The PDK used here is IHP SG13G2 with a modified .lib file: the timing, capacitance and power values were changed, while the .lef, .gds and wire RC files are unchanged. All results below are for the modified .lib, and differ from what the original PDK gives.

`src/rtl/spi_slave_dev_if.sv`:
```
`default_nettype none
// ============================================================================
// Module   : spi_slave_dev_if
// Purpose  : SPI pin bundle plus byte-level host side for spi_slave_dev
// Revision : 1.0
// ============================================================================
interface spi_slave_dev_if;
    logic       sclk;
    logic       mosi;
    logic       cs_n;
    logic       miso;
    logic       miso_oe;
    logic [7:0] tx_data;
    logic       tx_valid;
    logic       tx_ready;
    logic [7:0] rx_data;
    logic       rx_valid;
    logic       busy;
    logic       underrun;
    logic       frame_err;

    modport slave (
        input  sclk, mosi, cs_n, tx_data, tx_valid,
        output miso, miso_oe, tx_ready, rx_data, rx_valid, busy, underrun, frame_err
    );

    modport master (
        output sclk, mosi, cs_n, tx_data, tx_valid,
        input  miso, miso_oe, tx_ready, rx_data, rx_valid, busy, underrun, frame_err
    );
endinterface
`default_nettype wire

```
`src/rtl/spi_slave_dev.sv`:
```
`default_nettype none
// ============================================================================
// Module   : spi_slave_dev
// Purpose  : SPI mode-0 slave, 8-bit MSB-first, fully oversampled in clk domain
// Revision : 1.0
// ============================================================================
module spi_slave_dev #(
    parameter int         SYNC_STAGES = 2,
    parameter logic [7:0] TX_IDLE     = 8'hFF
) (
    input  wire            clk,
    input  wire            rst_n,
    spi_slave_dev_if.slave bus
);

    typedef enum logic [0:0] {
        ST_IDLE  = 1'b0,
        ST_SHIFT = 1'b1
    } state_t;

    state_t                 r_state;
    state_t                 w_state_next;

    logic [SYNC_STAGES-1:0] r_sclk_sync;
    logic [SYNC_STAGES-1:0] r_mosi_sync;
    logic [SYNC_STAGES-1:0] r_csn_sync;
    logic                   r_sclk_d;
    logic                   r_csn_d;

    logic [7:0]             r_shift_tx;
    logic [6:0]             r_shift_rx;
    logic [2:0]             r_bit_cnt;
    logic                   r_load_pending;
    logic [7:0]             r_hold;
    logic                   r_hold_full;
    logic [7:0]             r_rx_data;
    logic                   r_rx_valid;
    logic                   r_underrun;
    logic                   r_frame_err;

    logic                   w_sclk_s;
    logic                   w_csn_s;
    logic                   w_mosi_s;
    logic                   w_sclk_rise;
    logic                   w_sclk_fall;
    logic                   w_cs_fall;
    logic                   w_cs_rise;
    logic                   w_load;
    logic                   w_shift_rx;
    logic                   w_shift_tx;
    logic                   w_end_frame;
    logic                   w_byte_done;
    logic [7:0]             w_load_byte;
    logic [7:0]             w_rx_next;

    // cs_n chain resets low so a cs_n already low at release never looks like a fall.
    always_ff @(posedge clk or negedge rst_n) begin
        if (!rst_n) begin
            r_sclk_sync <= '0;
            r_mosi_sync <= '0;
            r_csn_sync  <= '0;
            r_sclk_d    <= 1'b0;
            r_csn_d     <= 1'b0;
        end else begin
            r_sclk_sync <= {r_sclk_sync[SYNC_STAGES-2:0], bus.sclk};
            r_mosi_sync <= {r_mosi_sync[SYNC_STAGES-2:0], bus.mosi};
            r_csn_sync  <= {r_csn_sync[SYNC_STAGES-2:0],  bus.cs_n};
            r_sclk_d    <= w_sclk_s;
            r_csn_d     <= w_csn_s;
        end
    end

    assign w_sclk_s    = r_sclk_sync[SYNC_STAGES-1];
    assign w_csn_s     = r_csn_sync[SYNC_STAGES-1];
    assign w_mosi_s    = r_mosi_sync[SYNC_STAGES-1];
    assign w_sclk_rise =  w_sclk_s & ~r_sclk_d;
    assign w_sclk_fall = ~w_sclk_s &  r_sclk_d;
    assign w_cs_rise   =  w_csn_s  & ~r_csn_d;
    assign w_cs_fall   = ~w_csn_s  &  r_csn_d;

    assign w_load_byte = r_hold_full ? r_hold : TX_IDLE;
    assign w_rx_next   = {r_shift_rx, w_mosi_s};
    assign w_byte_done = w_shift_rx && (r_bit_cnt == 3'd7);

    always_ff @(posedge clk or negedge rst_n) begin
        if (!rst_n) begin
            r_state <= ST_IDLE;
        end else begin
            r_state <= w_state_next;
        end
    end

    // Deselect outranks any sclk edge seen in the same cycle.
    always_comb begin
        w_state_next = r_state;
        w_load       = 1'b0;
        w_shift_rx   = 1'b0;
        w_shift_tx   = 1'b0;
        w_end_frame  = 1'b0;
        case (r_state)
            ST_IDLE: begin
                if (w_cs_fall) begin
                    w_state_next = ST_SHIFT;
                    w_load       = 1'b1;
                end
            end
            ST_SHIFT: begin
                if (w_cs_rise) begin
                    w_state_next = ST_IDLE;
                    w_end_frame  = 1'b1;
                end else begin
                    w_shift_rx = w_sclk_rise;
                    if (w_sclk_fall) begin
                        w_load     = r_load_pending;
                        w_shift_tx = ~r_load_pending;
                    end
                end
            end
            default: begin
                w_state_next = ST_IDLE;
            end
        endcase
    end

    always_ff @(posedge clk or negedge rst_n) begin
        if (!rst_n) begin
            r_shift_tx     <= 8'h00;
            r_shift_rx     <= 7'h00;
            r_bit_cnt      <= 3'd0;
            r_load_pending <= 1'b0;
            r_hold         <= 8'h00;
            r_hold_full    <= 1'b0;
            r_rx_data      <= 8'h00;
            r_rx_valid     <= 1'b0;
            r_underrun     <= 1'b0;
            r_frame_err    <= 1'b0;
        end else begin
            r_rx_valid  <= 1'b0;
            r_underrun  <= 1'b0;
            r_frame_err <= 1'b0;

            if (w_load) begin
                r_shift_tx     <= w_load_byte;
                r_load_pending <= 1'b0;
                if (!r_hold_full) begin
                    r_underrun <= 1'b1;
                end
            end else if (w_shift_tx) begin
                r_shift_tx <= {r_shift_tx[6:0], 1'b0};
            end

            if (w_shift_rx) begin
                r_shift_rx <= w_rx_next[6:0];
                r_bit_cnt  <= r_bit_cnt + 3'd1;
                if (w_byte_done) begin
                    r_rx_data      <= w_rx_next;
                    r_rx_valid     <= 1'b1;
                    r_load_pending <= 1'b1;
                end
            end

            if (w_end_frame) begin
                r_bit_cnt      <= 3'd0;
                r_load_pending <= 1'b0;
                if (r_bit_cnt != 3'd0) begin
                    r_frame_err <= 1'b1;
                end
            end

            // A boundary load empties the hold before any new capture is allowed.
            if (w_load && r_hold_full) begin
                r_hold_full <= 1'b0;
            end else if (bus.tx_valid && !r_hold_full) begin
                r_hold      <= bus.tx_data;
                r_hold_full <= 1'b1;
            end
        end
    end

    assign bus.miso      = (r_state == ST_SHIFT) ? r_shift_tx[7] : 1'b0;
    assign bus.miso_oe   = (r_state == ST_SHIFT);
    assign bus.busy      = (r_state == ST_SHIFT);
    assign bus.tx_ready  = ~r_hold_full;
    assign bus.rx_data   = r_rx_data;
    assign bus.rx_valid  = r_rx_valid;
    assign bus.underrun  = r_underrun;
    assign bus.frame_err = r_frame_err;

endmodule
`default_nettype wire
```
`src/flat_wrapper.sv`:
```
// flat-port wrapper written by rule: the top's interface ports become plain ports
module spi_slave_dev_flat 
#(
    parameter int         SYNC_STAGES = 2,
    parameter logic [7:0] TX_IDLE     = 8'hFF
)
  (clk, rst_n, bus_sclk, bus_mosi, bus_cs_n, bus_tx_data, bus_tx_valid, bus_miso, bus_miso_oe, bus_tx_ready, bus_rx_data, bus_rx_valid, bus_busy, bus_underrun, bus_frame_err);
  spi_slave_dev_if bus_i ();
  input  wire clk;
  input  wire rst_n;
  input wire logic [$bits(bus_i.sclk)-1:0] bus_sclk;
  input wire logic [$bits(bus_i.mosi)-1:0] bus_mosi;
  input wire logic [$bits(bus_i.cs_n)-1:0] bus_cs_n;
  input wire logic [$bits(bus_i.tx_data)-1:0] bus_tx_data;
  input wire logic [$bits(bus_i.tx_valid)-1:0] bus_tx_valid;
  output wire logic [$bits(bus_i.miso)-1:0] bus_miso;
  output wire logic [$bits(bus_i.miso_oe)-1:0] bus_miso_oe;
  output wire logic [$bits(bus_i.tx_ready)-1:0] bus_tx_ready;
  output wire logic [$bits(bus_i.rx_data)-1:0] bus_rx_data;
  output wire logic [$bits(bus_i.rx_valid)-1:0] bus_rx_valid;
  output wire logic [$bits(bus_i.busy)-1:0] bus_busy;
  output wire logic [$bits(bus_i.underrun)-1:0] bus_underrun;
  output wire logic [$bits(bus_i.frame_err)-1:0] bus_frame_err;
  assign bus_i.sclk = bus_sclk;
  assign bus_i.mosi = bus_mosi;
  assign bus_i.cs_n = bus_cs_n;
  assign bus_i.tx_data = bus_tx_data;
  assign bus_i.tx_valid = bus_tx_valid;
  assign bus_miso = bus_i.miso;
  assign bus_miso_oe = bus_i.miso_oe;
  assign bus_tx_ready = bus_i.tx_ready;
  assign bus_rx_data = bus_i.rx_data;
  assign bus_rx_valid = bus_i.rx_valid;
  assign bus_busy = bus_i.busy;
  assign bus_underrun = bus_i.underrun;
  assign bus_frame_err = bus_i.frame_err;
  spi_slave_dev #(.SYNC_STAGES(SYNC_STAGES), .TX_IDLE(TX_IDLE)) u_core (.clk(clk), .rst_n(rst_n), .bus(bus_i));
endmodule
```
`config.mk`:
```
export PLATFORM = ihp-sg13g2
export DESIGN_NAME = spi_slave_dev_flat
export DESIGN_NICKNAME = d
export VERILOG_FILES = /design/src/rtl/spi_slave_dev_if.sv /design/src/rtl/spi_slave_dev.sv /design/src/flat_wrapper.sv
export SDC_FILE = /design/constraint.sdc
export NUM_CORES = 1
export LEC_CHECK = 0
export ABC_AREA = 1
export ABC_CLOCK_PERIOD_IN_PS = 1700
export BUFFER_PORTS_ARGS = -buffer_cell sg13g2_buf_2
export CORE_ASPECT_RATIO = 1.1
export CORE_UTILIZATION = 46
export CTS_CLUSTER_DIAMETER = 100
export DETAILED_ROUTE_END_ITERATION = 12
export GPL_TIMING_DRIVEN = 1
export LIB_FILES = /design/modified/sg13g2_stdcell_typ_1p20V_25C.lib
export PLACE_DENSITY = 0.79
export SKIP_CTS_REPAIR_TIMING = 1
export SLEW_MARGIN = 5
export SYNTH_ARGS = -nofsm -noshare
export SYNTH_HDL_FRONTEND = slang
export SYNTH_SLANG_ARGS = --single-unit
```
`constraint.sdc`:
```
create_clock -name clk -period 1.7 [get_ports clk]
set_input_delay 0.255 -clock clk [delete_from_list [all_inputs] [get_ports clk]]
set_output_delay 0.255 -clock clk [all_outputs]
set_load 0.05 [all_outputs]
```
`ihp-sg13g2_excerpts/config.mk`:
```
# Excerpt of ihp-sg13g2/config.mk
# A value set with ?= is a default, which the design's own settings replace.
export DONT_USE_CELLS += \
sg13g2_lgcp_1 \
sg13g2_sighold \
sg13g2_slgcp_1 \
sg13g2_dfrbp_2
export MIN_ROUTING_LAYER    ?= Metal2
export MAX_ROUTING_LAYER    ?= Metal5
```
`ihp-sg13g2_excerpts/tech.lef`:
```
# Excerpt of ihp-sg13g2/lef/sg13g2_tech.lef
LAYER Metal2
  TYPE ROUTING ;
  DIRECTION VERTICAL ;
  PITCH 0.48 ;
  WIDTH 0.20 ;
END Metal2
LAYER Metal3
  TYPE ROUTING ;
  DIRECTION HORIZONTAL ;
  PITCH 0.42 ;
  WIDTH 0.20 ;
END Metal3
LAYER Metal4
  TYPE ROUTING ;
  DIRECTION VERTICAL ;
  PITCH 0.48 ;
  WIDTH 0.20 ;
END Metal4
LAYER Metal5
  TYPE ROUTING ;
  DIRECTION HORIZONTAL ;
  PITCH 0.42 ;
  WIDTH 0.20 ;
END Metal5
# Excerpt of ihp-sg13g2/lef/sg13g2_stdcell.lef
SITE CoreSite
  CLASS CORE ;
  SIZE 0.48 BY 3.78 ;
END CoreSite
```
`ihp-sg13g2_excerpts/setRC.tcl`:
```
# Excerpt of ihp-sg13g2/setRC.tcl
# Resistance in kohm and capacitance in pF, per um of wire. Final timing uses extracted values instead.
set_layer_rc -layer Metal2 -resistance 2.53519E-03 -capacitance 1.69121E-04
set_layer_rc -layer Metal3 -resistance 1.54329E-03 -capacitance 1.82832E-04
set_layer_rc -layer Metal4 -resistance 6.31424E-04 -capacitance 1.66454E-04
set_layer_rc -layer Metal5 -resistance 6.84051E-04 -capacitance 8.57431E-05
set_wire_rc -signal -resistance 2.07259E-03 -capacitance 1.73072E-04
set_wire_rc -clock -resistance 2.48603E-03 -capacitance 1.44812E-04
```
`ihp-sg13g2_excerpts/modified/cells.lib`:
```
/* modified .lib: these are not the original PDK's values */
/* An excerpt, not the whole library; the values are the modified ones that the flow read. Cells:
   for some kinds of gate, the type with the most instances after synthesis of run 1. It also covers
   part of the worst setup path after synthesis of run 1. Some of that path's arcs have their delay
   table, with only the index points near the path's slews and loads. Where several tables fit an
   arc's edges, the slowest sets its delay; tables that set no delay on this path are left out.
   Further tables are examples, with their first few index points only. Other cells, attributes and
   tables are omitted. */
/* /design/modified/sg13g2_stdcell_typ_1p20V_25C.lib (modified) */
library (sg13g2_stdcell_typ_1p20V_25C) {
  delay_model : table_lookup;
  capacitive_load_unit (1,pf);
  leakage_power_unit : "1pW";
  time_unit : "1ns";
  voltage_unit : "1V";
  nom_voltage : 1.2;
  power_lut_template (POWER_7x7ds1) {
    variable_1 : input_transition_time;
    variable_2 : total_output_net_capacitance;
  }
  lu_table_template (TIMING_DELAY_7x7ds1) {
    variable_1 : input_net_transition;
    variable_2 : total_output_net_capacitance;
  }
  power_lut_template (passive_POWER_7x1ds1) {
    variable_1 : input_transition_time;
  }
  cell (sg13g2_a21oi_1) {
    area : 9.072;
    cell_leakage_power : 92.7264;
    pin (Y) {
      direction : "output";
      function : "!((A1*A2)+B1)";
    }
    pin (A1) {
      direction : "input";
      capacitance : 0.00220016;
    }
    pin (A2) {
      direction : "input";
      capacitance : 0.00222613;
    }
    pin (B1) {
      direction : "input";
      capacitance : 0.00210115;
    }
  }
  cell (sg13g2_a21oi_2) {
    area : 14.5152;
    pin (Y) {
      direction : "output";
      function : "!((A1*A2)+B1)";
      timing () {
        related_pin : "A2";
        timing_sense : negative_unate;
        timing_type : combinational;
        cell_fall (TIMING_DELAY_7x7ds1) {
          index_1 ("0.0186, 0.0966");
          index_2 ("0.001, 0.0468");
          values ( \
            "0.0716762, 0.242748", \
            "0.120913, 0.308549" \
          );
        }
      }
    }
    pin (A1) {
      direction : "input";
      capacitance : 0.00424352;
    }
    pin (A2) {
      direction : "input";
      capacitance : 0.0044386;
    }
    pin (B1) {
      direction : "input";
      capacitance : 0.00411728;
    }
  }
  cell (sg13g2_and2_1) {
    area : 9.072;
    cell_leakage_power : 114.216;
    pin (X) {
      direction : "output";
      function : "(A*B)";
      timing () {
        related_pin : "A";
        timing_sense : positive_unate;
        timing_type : combinational;
        cell_rise (TIMING_DELAY_7x7ds1) {
          index_1 ("0.0186, 0.0966, 0.174");
          index_2 ("0.001, 0.0234, 0.039");
          values ( \
            "0.078894, 0.160748, 0.212754", \
            "0.1172, 0.200212, 0.252128", \
            "0.142337, 0.226332, 0.278517" \
          );
        }
      }
    }
    pin (A) {
      direction : "input";
      capacitance : 0.0021866;
    }
    pin (B) {
      direction : "input";
      capacitance : 0.00218106;
    }
  }
  cell (sg13g2_buf_1) {
    area : 7.2576;
    cell_leakage_power : 177.61;
    pin (X) {
      direction : "output";
      function : "A";
    }
    pin (A) {
      direction : "input";
      capacitance : 0.00205968;
    }
  }
  cell (sg13g2_buf_8) {
    area : 23.5872;
    pin (X) {
      direction : "output";
      function : "A";
      timing () {
        related_pin : "A";
        timing_sense : positive_unate;
        timing_type : combinational;
        cell_rise (TIMING_DELAY_7x7ds1) {
          index_1 ("0.174, 0.3294, 0.6408");
          index_2 ("0.001, 0.1872");
          values ( \
            "0.186876, 0.306924", \
            "0.243074, 0.370173", \
            "0.320557, 0.462755" \
          );
        }
      }
    }
    pin (A) {
      direction : "input";
      capacitance : 0.00779486;
    }
  }
  cell (sg13g2_dfrbpq_1) {
    area : 48.9888;
    cell_leakage_power : 816.826;
    pin (Q) {
      direction : "output";
      function : "IQ";
      timing () {
        related_pin : "CLK";
        timing_sense : non_unate;
        timing_type : rising_edge;
        cell_rise (TIMING_DELAY_7x7ds1) {
          index_1 ("0.0186, 0.0966");
          index_2 ("0.039, 0.0648, 0.108");
          values ( \
            "0.341685, 0.434397, 0.588606", \
            "0.391043, 0.483293, 0.637604" \
          );
        }
      }
    }
    pin (CLK) {
      direction : "input";
      capacitance : 0.00207726;
      internal_power () {
        rise_power (passive_POWER_7x1ds1) {
          index_1 ("0.0186, 0.0966, 0.174");
          values ( \
            "0.0199947, 0.0192955, 0.0193433" \
          );
        }
      }
    }
    pin (D) {
      direction : "input";
      capacitance : 0.00106471;
    }
    pin (RESET_B) {
      direction : "input";
      capacitance : 0.00381499;
    }
    ff (IQ,IQN) {
      clear : "RESET_B'";
      clocked_on : "CLK";
      next_state : "D";
    }
  }
  cell (sg13g2_inv_1) {
    area : 5.4432;
    cell_leakage_power : 78.124;
    pin (Y) {
      direction : "output";
      function : "!(A)";
      internal_power () {
        related_pin : "A";
        rise_power (POWER_7x7ds1) {
          index_1 ("0.0186, 0.0966");
          index_2 ("0.001, 0.0234");
          values ( \
            "0.00145764, 0.00187443", \
            "0.0014572, 0.00164242" \
          );
        }
      }
    }
    pin (A) {
      direction : "input";
      capacitance : 0.00263805;
    }
  }
  cell (sg13g2_inv_2) {
    area : 7.2576;
    pin (Y) {
      direction : "output";
      function : "!(A)";
      timing () {
        related_pin : "A";
        timing_sense : negative_unate;
        timing_type : combinational;
        cell_fall (TIMING_DELAY_7x7ds1) {
          index_1 ("0.0966, 0.174, 0.3294, 0.6408");
          index_2 ("0.001, 0.0468");
          values ( \
            "0.056802, 0.194633", \
            "0.0713173, 0.250975", \
            "0.0895284, 0.335114", \
            "0.114202, 0.459455" \
          );
        }
      }
    }
    pin (A) {
      direction : "input";
      capacitance : 0.00522089;
    }
  }
  cell (sg13g2_mux2_1) {
    area : 18.144;
    cell_leakage_power : 224.168;
    pin (X) {
      direction : "output";
      function : "(!S*A0)+(S*A1)";
      timing () {
        related_pin : "A0";
        timing_sense : positive_unate;
        timing_type : combinational;
        cell_rise (TIMING_DELAY_7x7ds1) {
          index_1 ("0.0186, 0.0966, 0.174");
          index_2 ("0.001, 0.0234, 0.039");
          values ( \
            "0.129863, 0.245946, 0.318912", \
            "0.188239, 0.304869, 0.377993", \
            "0.227963, 0.346061, 0.41942" \
          );
        }
      }
    }
    pin (A0) {
      direction : "input";
      capacitance : 0.00214102;
    }
    pin (A1) {
      direction : "input";
      capacitance : 0.00222115;
    }
    pin (S) {
      direction : "input";
      capacitance : 0.00388874;
    }
  }
  cell (sg13g2_nand2_1) {
    area : 7.2576;
    cell_leakage_power : 118.619;
    pin (Y) {
      direction : "output";
      function : "!(A*B)";
      timing () {
        related_pin : "A";
        timing_sense : negative_unate;
        timing_type : combinational;
        cell_rise (TIMING_DELAY_7x7ds1) {
          index_1 ("0.0186, 0.0966, 0.174");
          index_2 ("0.001, 0.0234, 0.039");
          values ( \
            "0.0447545, 0.171115, 0.256289", \
            "0.0861, 0.255141, 0.343353", \
            "0.106733, 0.321717, 0.420465" \
          );
        }
      }
    }
    pin (A) {
      direction : "input";
      capacitance : 0.00251076;
    }
    pin (B) {
      direction : "input";
      capacitance : 0.00259096;
    }
  }
  cell (sg13g2_nor2_1) {
    area : 7.2576;
    cell_leakage_power : 101.996;
    pin (Y) {
      direction : "output";
      function : "!(A+B)";
    }
    pin (A) {
      direction : "input";
      capacitance : 0.00246295;
    }
    pin (B) {
      direction : "input";
      capacitance : 0.00236444;
    }
  }
  cell (sg13g2_nor2_2) {
    area : 10.8864;
    pin (Y) {
      direction : "output";
      function : "!(A+B)";
      timing () {
        related_pin : "B";
        timing_sense : negative_unate;
        timing_type : combinational;
        cell_rise (TIMING_DELAY_7x7ds1) {
          index_1 ("0.0186, 0.0966, 0.174");
          index_2 ("0.001, 0.0234, 0.039");
          values ( \
            "0.0437959, 0.140037, 0.204415", \
            "0.0727347, 0.187871, 0.253694", \
            "0.0876259, 0.227874, 0.299519" \
          );
        }
      }
    }
    pin (A) {
      direction : "input";
      capacitance : 0.00470069;
    }
    pin (B) {
      direction : "input";
      capacitance : 0.0045395;
    }
  }
  cell (sg13g2_o21ai_1) {
    area : 9.072;
    cell_leakage_power : 214.022;
    pin (Y) {
      direction : "output";
      function : "!((A1+A2)*B1)";
      timing () {
        related_pin : "B1";
        timing_sense : negative_unate;
        timing_type : combinational;
        when : "(!A1 * A2)";
        cell_fall (TIMING_DELAY_7x7ds1) {
          index_1 ("0.174, 0.3294");
          index_2 ("0.001, 0.0234");
          values ( \
            "0.0841813, 0.268188", \
            "0.103246, 0.338453" \
          );
        }
      }
      internal_power () {
        related_pin : "B1";
        rise_power (POWER_7x7ds1) {
          index_1 ("0.0186, 0.0966, 0.174");
          index_2 ("0.001, 0.0234, 0.039");
          values ( \
            "0.00169162, 0.0022046, 0.00219698", \
            "0.00153842, 0.00196884, 0.00200777", \
            "0.00168653, 0.00182435, 0.00196055" \
          );
        }
      }
    }
    pin (A1) {
      direction : "input";
      capacitance : 0.00246123;
    }
    pin (A2) {
      direction : "input";
      capacitance : 0.00243864;
    }
    pin (B1) {
      direction : "input";
      capacitance : 0.00234303;
    }
  }
}
```
# results with the modified .lib
# ---- The excerpt's cells in the synthesized netlist of run 1
# cell_type n area_um2
set synth_cells_by_type {}
lappend synth_cells_by_type {dfrbpq_1 48 2351.5}
lappend synth_cells_by_type {inv_1 28 152.4}
lappend synth_cells_by_type {o21ai_1 22 199.6}
lappend synth_cells_by_type {nor2_1 21 152.4}
lappend synth_cells_by_type {a21oi_1 10 90.7}
lappend synth_cells_by_type {mux2_1 8 145.2}
lappend synth_cells_by_type {a21oi_2 7 101.6}
lappend synth_cells_by_type {nand2_1 7 50.8}
lappend synth_cells_by_type {buf_1 4 29.0}
lappend synth_cells_by_type {inv_2 2 14.5}
lappend synth_cells_by_type {buf_8 1 23.6}
lappend synth_cells_by_type {nor2_2 1 10.9}
lappend synth_cells_by_type {and2_1 1 9.1}
lappend synth_cells_by_type {{other types (5)} 21 201.4}
lappend synth_cells_by_type {total 181 3532.6}

# ---- Worst setup path after synthesis of run 1, arc by arc
# Ideal clock, no wire load.
dict set report synth_launch {
  path_kind {register to register}
  launch_clk_at_ns 0.0000
}
# cell_type arc edges in_slew_ns fanout load_cap_pF cell_delay_ns out_arrival_ns
set synth_path_arcs {}
lappend synth_path_arcs {dfrbpq_1 {CLK -> Q} {rise -> rise} 0.0000 5 0.0596 0.4040 0.4040}
lappend synth_path_arcs {o21ai_1 {B1 -> Y} {rise -> fall} 0.3201 4 0.0114 0.2104 0.6144}
lappend synth_path_arcs {nor3_2 {C -> Y} {fall -> rise} 0.1714 9 0.0244 0.2824 0.8967}
lappend synth_path_arcs {inv_2 {A -> Y} {rise -> fall} 0.2827 2 0.0067 0.1123 1.0090}
lappend synth_path_arcs {nor2_2 {B -> Y} {fall -> rise} 0.0884 10 0.0296 0.2089 1.2179}
lappend synth_path_arcs {buf_8 {A -> X} {rise -> rise} 0.2017 10 0.0376 0.2207 1.4386}
lappend synth_path_arcs {a21oi_2 {A2 -> Y} {rise -> fall} 0.0633 1 0.0011 0.1002 1.5388}
dict set report synth_path_end {
  t_arrival_ns 1.5388
  required_ns 1.5281
  slack_ns -0.0107
}

# results with the modified .lib
==> flow_results.org, run 1 <==
** Outcome
- Status :: complete, no violations

** Setup path
- Stage delay of the slowest cell on the critical path :: roughly 0.26 ns
- The number of cells on the worst reg-to-reg path is 8.
- Startpoint of the worst-slack reg-to-reg timing path :: u_core.r_csn_sync[1]
- Setup crit end :: u_core.bus.rx_data[6]
- The signal on the critical path passes through inv_2 > o21ai_1 > nor3_2 > inv_2 > nor2_2 > buf_4 > nor2_1 > a21oi_2.
- Among all stages on the critical path, the largest delay is contributed by sg13g2_dfrbpq_1.
- Required time of the worst setup path :: 1.92 ns
- Along the worst path, the maximum fanout reaches 8.
- Together, buffers and inverters on the worst path number 3.
- The worst setup path is captured at a flip-flop.
- Critical Path Start :: u_core.r_csn_sync[1]
- The critical path crosses 8 cells after its start point.
- Type of element launching the critical path :: flip-flop
- Critical path class :: flip-flop to flip-flop
- The endpoint identified for the worst register-to-register timing path is u_core.bus.rx_data[6].
- Among the stages of the critical path, the cell type that occurs most often is sg13g2_inv_2.
- The setup check on the worst reg-to-reg path leaves a slack of approximately 0.16 ns.
- For the worst setup path, the data arrival time is ~1.8 ns.
- Grouping stages by cell kind, the critical path spends the most delay in simple AND/OR/NAND/NOR gates.

** Power and ir drop
- Static leakage :: around 340 nW
- Total power per unit cell area :: about 1100 mW/mm^2
- Overall Power :: ~4.4 mW
- IR analysis of the VDD net gives a maximum drop of around 0.0070 V.

** STA
- Measured against its own limit, the worst slew margin works out to 87.3%.
- Minimum period implied by the final worst setup slack :: approximately 1.5 ns
- Hold Vio Cnt, Final :: 0
- Setup Viol. Count Final :: 0
- Setup repair after global routing left no endpoint under its margin.
- Across all hold checks on the routed design, the worst slack comes to between 0.15 and 0.2 ns.
- Slew Viols, Final :: 0
- In the finished design, the share of the clock period the worst path needs comes to approximately 90%.
- At the pin with the least slew margin, the transition time is 0.319 ns.
- Derived from the worst setup path, the maximum achievable clock frequency is about 0.65 GHz.
- For the final routed database, the setup TNS stands at 0 ns.
- The number of max-fanout violations in the final report is 0.
- Worst Skew :: 0.00606 ns

** Global routing
- Maximum number of pins on one net before global-route repair :: 9
- The initial antenna violation count came to 0.
- First-pass GRT wire length :: just under 8000 microns
- Via count of the first global-routing pass :: around 1400
- Global route total overflow :: 0
- Global routing usage summed across all routing layers :: about 4.8%

** Detailed routing
- Ratio of routed vias to standard cells :: ~5.5
- WL final :: ~4800 microns
- Drt drc :: 0
- Drt first-iter violations :: 84
- The routed design uses approximately 2000 microns of Metal3 wire.
- Detailed routing placed a total of between 50 and 60 microns of wire on Metal4.
- The pre-antenna-repair detailed-routing pass consisted of 4 iterations.
- Via count :: 1314
- Metal2 wire length :: approximately 2800 microns
- Antenna-violating nets left :: 0
- Routed WL per cell :: 19.8 microns

** Floorplan
- The total area inside the core boundary comes to a little over 0.007 sq mm.
- Measured along the y axis, the die boundary spans approximately 130 microns.
- Pin placement for this block handled 29 I/O pins.
- Die Wd :: around 120 microns
- In this run the core area contains 23 standard-cell rows.
- Effective utilization at floorplan :: roughly half
- Area of the die :: roughly 0.015 sq mm
- Count of inserted tapcells :: 0

** Placement
- The HPWL after detailed placement is roughly 3600 microns.
- The placed instances occupy a cell area of 0.00390 sq mm.
- The count of buffers added on input and output ports is 28.
- Including well taps, the total number of placed cells is 222.
- Final estimated routing congestion in global placement :: 0.467

** Job
- Count of max-cap constraint violations :: 0

** Synthesis
- Post-Synthesis Cells :: 181
- In this run, distinct cell masters in the synthesized netlist total 18.
- Average footprint of a synthesized cell :: 19.5 sq um
- The mapped netlist covers approximately 0.0035 sq mm.
- Of the synthesized area, sequential elements account for between 60% and 70%.
- Net count after synthesis :: between 150 and 200
- Synthesis inferred 48 register bits.
- For this run, the number of Yosys warnings is 1.

** Final layout
- Most frequent standard cell in the layout excluding fill and tap cells :: sg13g2_dfrbpq_1
- Syn-to-layout area delta :: 17.4%
- Once layout is done, the placed cells without fillers occupy 0.00415 sq mm.
- For this run, the number of standard cells in the final layout without fillers is roughly 240.
- Number of nets in the finished design :: 250
- In the final layout, the share of cells above drive strength 1 is about a quarter.
- In the layout the commonest cells are 47 x sg13g2_dfrbpq_1, 32 x sg13g2_buf_2, 28 x sg13g2_inv_1.
- The number of antenna diodes in the final layout is 0.

** Clock network
- Library cell used as clock root buffer :: sg13g2_buf_4
- Clock input transition at the sequential cells of the worst setup and hold paths :: around 0.07 ns
- Deepest level of the CTS H-tree :: 3
- TritonCTS built the clock tree.
- CTS saw 48 sinks.
- Counting along the longest clock path gives a buffer depth of 2.
- In this run, CTS created clock tree buffers numbering 9.
- Clock latency on the worst-skew pair, taken at its later pin, is 0.38 ns.

** Min path
- Path class of the lowest-slack min-delay path :: input port to flip-flop
worst reg2reg max path, stage by stage (launching register included):
cell and delay (ns):
sg13g2_dfrbpq_1 0.26, sg13g2_inv_2 0.06, sg13g2_o21ai_1 0.15, sg13g2_nor3_2 0.19, sg13g2_inv_2 0.09, sg13g2_nor2_2 0.17, sg13g2_buf_4 0.26, sg13g2_nor2_1 0.08
sg13g2_a21oi_2 0.11
how the worst min path moves through the flow:
stage / startpoint / to / slack (ns) / cells after the start
2_1_floorplan: u_core.r_csn_sync[0] / u_core.r_csn_sync[1] / 0.24 / 0
3_3_place_gp: u_core.r_sclk_sync[0] / u_core.r_sclk_sync[1] / 0.24 / 0
3_5_place_dp: u_core.r_csn_sync[0] / u_core.r_csn_sync[1] / 0.24 / 0
4_1_cts: bus_mosi / u_core.r_mosi_sync[0] / -0.02 / 1
5_1_grt: bus_tx_data[6] / u_core.r_hold[6] / 0.13 / 2
6_report: bus_tx_data[1] / u_core.r_hold[1] / 0.17 / 2
through the flow:
stage	setup WS, ns	utilization (%)
3_5_place_dp	0.0853	54.0
3_3_place_gp	0.166	54.0
5_1_grt	0.0199	57.4
6_report	0.164	57.4
4_1_cts	0.0518	56.5
2_1_floorplan	0.103	-
synthesized netlist by cell type:
cell type         n  area (sq um)
sg13g2_o21ai_1   22           200
sg13g2_buf_2      1          9.07
sg13g2_and2_1     1          9.07
sg13g2_nor2_2     1          10.9
sg13g2_buf_8      1          23.6
sg13g2_nand2_1    7          50.8
sg13g2_mux2_1     8           145
sg13g2_nor3_1    11          99.8
sg13g2_dfrbpq_1  48          2350
sg13g2_nor3_2     1          16.3
sg13g2_a21oi_2    7           102
sg13g2_buf_1      4          29.0
sg13g2_inv_2      2          14.5
sg13g2_nor2_1    21           152
sg13g2_nand3b_1   1          12.7
sg13g2_nor2b_1    7          63.5
sg13g2_a21oi_1   10          90.7
sg13g2_inv_1     28           152
logic make-up (layout without fill, tap and decap cells):
logic type / count (synthesis) / count (layout) / share of synthesized area [%]
AOI/OAI and AO/OA: 39 / 39 / 11.1
muxes: 8 / 8 / 4.11
and+or+nand+nor: 50 / 50 / 11.8
buffers and inverters: 36 / 96 / 6.47
DFF: 48 / 48 / 66.6
per-layer routing:
| metal | vias to the layer above | part of all wire (%) | global-route usage (%) |
|---|---|---|---|
| Metal3 | 15 | 41 | 6.74 |
| Metal1 | 735 | - | - |
| Metal4 | 0 | 1.2 | 0 |
| Metal2 | 564 | 58 | 13.3 |
| Metal5 | - | 0 | 0 |
sequential cells by signal, summed over array words and instances (netlist names), 2 cells and up:
name and flops:
u_core.r_hold 8, u_core.r_bit_cnt 3, u_core.r_shift_rx 7, u_core.r_sclk_sync 2, u_core.r_csn_sync 2, u_core.r_mosi_sync 2, u_core.bus.rx_data 8, u_core.r_shift_tx 8
layout make-up:
class	instances	area [sq um]
Inverter	30	167
Timing Repair Buffer	50	488
Multi-Input combinational cell	97	956
Fill cell	389	3070
Sequential cell	48	2350
Clock buffer	16	181
power breakdown:
part / total (mW) / switching [mW] / internal [mW]
Sequential: 3.52 / 0.0796 / 3.44
Combinational: 0.470 / 0.215 / 0.255
Clock: 0.460 / 0.205 / 0.255
Note: power is estimated with default switching activity, not from simulation.
==> run 2, diff against run 1 <==
RECOVER_POWER = 100   (was not set)
# results with the modified .lib
==> flow_results.org, run 2 (synthesis results as in run 1) <==
** Setup path
- Category of the worst setup path capture point :: flip-flop (unchanged)
- The arrival time of data at the critical path endpoint came to 1.76 ns (was 1.75 ns).
- The worst-case reg-to-reg path depth was 8 (unchanged).
- The peak fanout along the critical path was 8 (unchanged).
- Required time of the worst setup path :: 1.92 ns (about the same)
- The kind of launch point of the worst setup path is a flip-flop (unchanged).
- The type of the setup path with the least slack is flip-flop to flip-flop (unchanged).

** Floorplan
- The area of the die came to 0.0150 sq mm (unchanged).
- The top-level I/O count came to 29 (unchanged).
- Core Box Area :: 0.00722 sq mm (unchanged)
- The vertical die dimension came to 127 microns (unchanged).
- The width of the die is 119 microns (unchanged).
- The count of standard-cell rows was 23 (unchanged).
- Count of inserted tapcells :: 0 (unchanged)
- Effective utilization at floorplan :: 48.9% (unchanged)

** Min path
- The hold path depth came to 2 (unchanged).
- Path class of the lowest-slack min-delay path :: input port to flip-flop (unchanged)

** STA
- The number of failing setup endpoints in the final timing report is 0 (unchanged).
- Hold Vio Cnt, Final :: 0 (unchanged)
- The final clock period utilization by the worst path came to 90.5% (was 90.4%).
- The worst slew margin relative to its limit was 85.9% (was 87.3%).
- Final-layout setup total negative slack :: 0 ns (unchanged)
- RSZ-0062 raised after global routing: false (unchanged).
- Top achievable clock speed :: 0.650 GHz (was 0.651 GHz)
- Worst Skew :: 0.00549 ns (was 0.00606 ns)
- The setup slack of the critical path after layout is 0.161 ns (was 0.164 ns).
- Minimum period implied by the final worst setup slack :: 1.54 ns (about the same)
- The number of max-fanout violations in the final report came to 0 (unchanged).
- Measured slew at the worst slew-check pin :: 0.355 ns (was 0.319 ns)
- The final-report max-slew violation count was 0 (unchanged).

** Power and ir drop
- Static leakage :: 344 nW (was 343 nW)
- The power per standard cell area is 1090 mW/mm^2 (was 1070 mW/mm^2).
- Largest voltage drop on the vdd net :: 0.00704 V (was 0.00702 V)

** Placement
- Detail Placement HPWL :: 3570 microns (unchanged)
- The number of instances in the placed design was 222 (unchanged).
- Final estimated routing congestion in global placement :: 0.467 (unchanged)
- Dpl ws :: 0.0853 ns (unchanged)
- Count of buffers from port buffering :: 28 (unchanged)

** Clock network
- Clock latency on the worst-skew pair :: 0.38 ns (about the same)
- The clock root buffer master is sg13g2_buf_4 (unchanged).
- The number of H-tree branching levels is 3 (unchanged).
- Clock input transition at the sequential cells of the worst setup and hold paths :: 0.07 ns (about the same)
- Number of CTS-inserted buffers :: 9 (unchanged)
- The number of sinks driven by the clock tree came to 48 (unchanged).
- The clock tree buffer depth is 2 (unchanged).
- The TritonCTS clock tree is built (unchanged).

** Final layout
- Proportion of layout cells with a drive suffix above 1 :: 15.8% (was 23.7%)
- Most frequent standard cell in the layout excluding fill and tap cells :: sg13g2_dfrbpq_1 (unchanged)
- Filler-free cell count of the finished design :: 241 (unchanged)
- Commonest non-fill, non-tap cells in the layout :: 47 x sg13g2_dfrbpq_1, 37 x sg13g2_buf_1, 28 x sg13g2_inv_1 (was 47 x sg13g2_dfrbpq_1, 32 x sg13g2_buf_2, 28 x sg13g2_inv_1)
- The count of inserted antenna diode cells was 0 (unchanged).
- Syn-to-layout area delta :: 15.5% (was 17.4%)
- The number of nets in the layout is 250 (unchanged).

** Global routing
- The initial antenna violation count came to 0 (unchanged).
- The number of global-route vias before repair was 1401 (unchanged).
- Maximum number of pins on one net before global-route repair :: 9 (unchanged)
- Global route total overflow :: 0 (unchanged)
- The total routing usage reported by global routing came to 4.79% (unchanged).
- First-pass GRT wire length :: 7770 microns (unchanged)

** Outcome
- Status :: complete, no violations (unchanged)

** Detailed routing
- Routed WL per cell :: 19.8 microns (about the same)
- The via density per instance was 5.48 (was 5.45).
- The via count came to 1321 (was 1314).
- The number of nets with antenna violations after routing was 0 (unchanged).
- Drt drc :: 0 (unchanged)
- Drt first-iter violations :: 64 (was 84)
- WL final :: 4780 microns (about the same)
- Pre-Repair DR Iteration Count :: 4 (unchanged)

** Job
- The count of max-cap constraint violations came to 0 (unchanged).
-- run 2: worst paths after layout --
check,from,slack [ns],endpoint
max,u_core.r_csn_sync[1],0.16,u_core.bus.rx_data[0]
min,bus_tx_data[1],0.17,u_core.r_hold[1]
max reg2reg,u_core.r_csn_sync[1],0.16,u_core.bus.rx_data[0]
min reg2reg,u_core.r_sclk_sync[0],0.26,u_core.r_sclk_sync[1]
max in group asynchronous,rst_n,0.65,u_core.r_shift_rx[4]
min in group asynchronous,rst_n,0.30,u_core.bus.rx_data[0]
-- run 2: cell type report --
class	count	area, sq um
clock buffers	16	181
fillers	399	3140
inverters	30	167
multi-input cells	97	951
flip-flops and latches	48	2350
repair buffers	50	426
-- run 2: layer usage --
| metal | up-vias | routed length, microns | GRT usage [%] |
|---|---|---|---|
| Metal4 | 0 | 48 | 0 |
| Metal5 | - | 0 | 0 |
| Metal2 | 575 | 2760 | 13.3 |
| Metal3 | 9 | 1970 | 6.74 |
| Metal1 | 737 | - | - |
-- run 2: where the power goes --
part | switching (mW) | internal, mW
Clock | 0.204 | 0.255
Sequential | 0.0799 | 3.44
Combinational | 0.212 | 0.245
-- run 2: through the flow --
stage	instance area [sq um]	util, %	total power [mW]	hold slack, ns
floorplan	3530	-	3.91	0.237
global placement	3900	54.0	4.03	0.238
detailed placement	3900	54.0	4.04	0.238
CTS	4080	56.5	4.46	-0.0159
global route	4080	56.5	4.56	0.131
finish	4080	56.5	4.44	0.170
-- run 2: critical path, stage by stage, from the launching register on --
cell	delay, ns
sg13g2_dfrbpq_1	0.26
sg13g2_inv_2	0.06
sg13g2_o21ai_1	0.15
sg13g2_nor3_2	0.19
sg13g2_inv_2	0.09
sg13g2_nor2_2	0.15
sg13g2_buf_2	0.26
sg13g2_nor2_1	0.11
sg13g2_a21oi_2	0.11
==> run 3, diff against run 2 <==
CORE_UTILIZATION = 50   (was 46)
PLACE_DENSITY = 0.84   (was 0.79)
# results with the modified .lib
==> flow_results.org, run 3 (synthesis results as in run 1) <==
** Power and ir drop
- The proportion of power drawn by flip-flops and latches was 78.9% (was 79.3%).
- Power share of the combinational group :: 10.8% (was 10.3%)
- The fraction of power spent switching nets is 11.4% (was 11.2%).
- The internal power was 3.96 mW (was 3.94 mW).
- Total power per unit cell area :: 1060 mW/mm^2 (was 1090 mW/mm^2)
- The portion of total power attributed to the clock network was 10.3% (was 10.4%).
- The leakage power total came to 286 nW (was 344 nW).
- The worst voltage drop across the vdd grid came to 0.00618 V (was 0.00704 V).
- Overall Power :: 4.47 mW (was 4.44 mW)
- Net switching power :: 0.511 mW (was 0.496 mW)

** Setup path
- Category of the worst setup path capture point :: flip-flop (unchanged)
- Type of element launching the critical path :: flip-flop (unchanged)
- The reg-to-reg endpoint is u_core.bus.rx_data[1] (was u_core.bus.rx_data[0]).
- R2R depth :: 9 (was 8)
- Maximum fanout along the worst path :: 7 (was 8)
- Minimum setup slack among reg-to-reg paths :: 0.14 ns (was 0.16 ns)
- Critical path class :: flip-flop to flip-flop (unchanged)
- The startpoint of the worst register-to-register path is u_core.r_csn_sync[1] (unchanged).
- Worst EP arrival :: 1.78 ns (was 1.76 ns)
- Required time of the worst setup path :: 1.92 ns (about the same)

** Final layout
- Proportion of layout cells with a drive suffix above 1 :: 24.0% (was 15.8%)
- The fill cell total of the finished layout came to 319 (was 399).
- Antenna diode count :: 0 (unchanged)
- Most frequent standard cell in the layout excluding fill and tap cells :: sg13g2_dfrbpq_1 (unchanged)
- The number of nets in the layout came to 255 (was 250).
- The area of the multi-input gates was 956 sq um (was 951 sq um).
- Syn-to-layout area delta :: 19.2% (was 15.5%)
- Commonest non-fill, non-tap cells in the layout: 45 x sg13g2_dfrbpq_1, 31 x sg13g2_buf_2, 28 x sg13g2_inv_1 (was 47 x sg13g2_dfrbpq_1, 37 x sg13g2_buf_1, 28 x sg13g2_inv_1).
- Area taken by flip-flops and latches :: 0.00236 sq mm (was 0.00235 sq mm)
- Final core utilization :: 63.5% (was 56.5%)
- The count of placed standard cells in the final layout, fillers left out is 246 (was 241).

** STA
- The final-report max-slew violation count was 0 (unchanged).
- The maximum clock frequency is 0.643 GHz (was 0.650 GHz).
- Hold Vio Cnt, Final :: 0 (unchanged)
- Worst Skew :: 0.0100 ns (was 0.00549 ns)
- Portion of the clock cycle consumed by the worst path in the final layout :: 91.5% (was 90.5%)
- Final-layout setup total negative slack :: 0 ns (unchanged)
- Measured slew at the worst slew-check pin :: 0.324 ns (was 0.355 ns)
- Setup Viol. Count Final :: 0 (unchanged)
- The number of max-fanout violations in the final report is 0 (unchanged).
- Setup ws final :: 0.144 ns (was 0.161 ns)
- The minimum clock period after layout was 1.56 ns (was 1.54 ns).
- Slew margin rel. :: 87.1% (was 85.9%)

** Detailed routing
- The uppermost metal layer occupied by signal nets is Metal4 (unchanged).
- Metal3 WL post-DR :: 2210 microns (was 1970 microns)
- Via count :: 1337 (was 1321)
- Drt first-iter violations :: 50 (was 64)
- Routed WL per cell :: 20.8 microns (was 19.8 microns)
- Ratio of routed vias to standard cells :: 5.43 (was 5.48)
- The amount of wire on Metal4 after detailed routing is 94 microns (was 48 microns).
- The number of nets with antenna violations after routing came to 0 (unchanged).
- The Metal2 wire length was 2810 microns (was 2760 microns).
- The overall routed net length was 5120 microns (was 4780 microns).
- Pre-Repair DR Iteration Count :: 4 (unchanged)
- Drt drc :: 0 (unchanged)

** Floorplan
- The starting density of the core is 53.3% (was 48.9%).
- Height of the die :: 123 microns (was 127 microns)
- The number of well taps came to 0 (unchanged).
- The area of the die came to 0.0142 sq mm (was 0.0150 sq mm).
- Core Box Area :: 0.00663 sq mm (was 0.00722 sq mm)
- Std cell rows :: 22 (was 23)
- Die Wd :: 115 microns (was 119 microns)
- The top-level I/O count came to 29 (unchanged).

** Global routing
- Via count of the first global-routing pass :: 1350 (was 1401)
- Global routing usage summed across all routing layers :: 5.20% (was 4.79%)
- First-pass GRT wire length :: 8120 microns (was 7770 microns)
- Number of antenna violations at the first check in global routing :: 0 (unchanged)
- Global route total overflow :: 0 (unchanged)
- The maximum number of pins on one net before global-route repair is 9 (unchanged).

** Placement
- The count of buffers inserted at the top-level ports is 28 (unchanged).
- The number of instances in the placed design is 222 (unchanged).
- Final estimated routing congestion in global placement :: 0.488 (was 0.467)
- Dpl ws :: 0.0459 ns (was 0.0853 ns)
- The detailed placement HPWL is 3730 microns (was 3570 microns).

** Clock network
- TritonCTS clock tree :: built (unchanged)
- The number of sinks driven by the clock tree came to 48 (unchanged).
- The number of buffers created by CTS was 9 (unchanged).
- Clock input transition at the sequential cells of the worst setup and hold paths :: 0.07 ns (about the same)
- Deepest level of the CTS H-tree :: 3 (unchanged)
- The clock tree buffer depth came to 2 (unchanged).
- The insertion delay of the later-clocked pin in the worst-skew pair was 0.38 ns (about the same).
- The clock root buffer master is sg13g2_buf_4 (unchanged).

** Outcome
- Status :: complete, no violations (unchanged)

** Min path
- Hold worst-path end :: u_core.r_hold[2] (was u_core.r_hold[1])
- The worst min-delay path class is input port to flip-flop (unchanged).
- The source of the worst hold timing path is bus_tx_data[2] (was bus_tx_data[1]).
- The hold path depth is 2 (unchanged).

** Job
- The count of max-cap constraint violations was 0 (unchanged).
[run 3: metrics by stage]
step | cell area (sq um) | hold WS (ns)
floorplan | 3530 | 0.237
global placement | 3900 | 0.241
detailed placement | 3900 | 0.244
CTS | 4080 | -0.0185
global route | 4210 | 0.131
finish | 4210 | 0.167
[run 3: worst max-delay path: stages, from the launching register on]
cell,delay [ns]
sg13g2_dfrbpq_2,0.26
sg13g2_inv_2,0.05
sg13g2_o21ai_1,0.17
sg13g2_nor3_2,0.18
sg13g2_inv_2,0.10
sg13g2_nor2_2,0.16
sg13g2_buf_8,0.19
sg13g2_buf_8,0.14
sg13g2_nor2_1,0.06
sg13g2_a21oi_2,0.09
[run 3: cell type report]
| class | instances | area share [%] |
|---|---|---|
| Clock buffer | 16 | 4.31 |
| Sequential cell | 48 | 56.0 |
| Multi-Input combinational cell | 97 | 22.7 |
| Inverter | 30 | 3.97 |
| Timing Repair Buffer | 55 | 13.0 |
[run 3: worst max-delay path by stage]
stage                    startpoint               endpoint  slack (ns)
2_1_floorplan       u_core.bus.busy  u_core.bus.rx_data[0]        0.10
3_3_place_gp   u_core.r_csn_sync[1]  u_core.bus.rx_data[7]        0.12
3_5_place_dp   u_core.r_csn_sync[1]  u_core.bus.rx_data[7]        0.05
4_1_cts              u_core.r_csn_d  u_core.bus.rx_data[7]        0.02
5_1_grt        u_core.r_csn_sync[1]  u_core.bus.rx_data[1]       -0.04
6_report       u_core.r_csn_sync[1]  u_core.bus.rx_data[1]        0.14
[run 3: metal layers]
layer / track usage (%) / vias up
Metal1: - / 746
Metal2: 13.2 / 571
Metal3: 8.02 / 20
Metal4: 0 / 0
Metal5: 0 / -
[run 3: power by group through the flow]
| stage | sequential, mW | clock [mW] | combinational, mW |
|---|---|---|---|
| after floorplan | 3.57 | 0 | 0.346 |
| after global placement | 3.58 | 0 | 0.452 |
| after detailed placement | 3.58 | 0 | 0.468 |
| after CTS | 3.53 | 0.476 | 0.471 |
| after global routing | 3.55 | 0.515 | 0.535 |
| final | 3.53 | 0.461 | 0.481 |
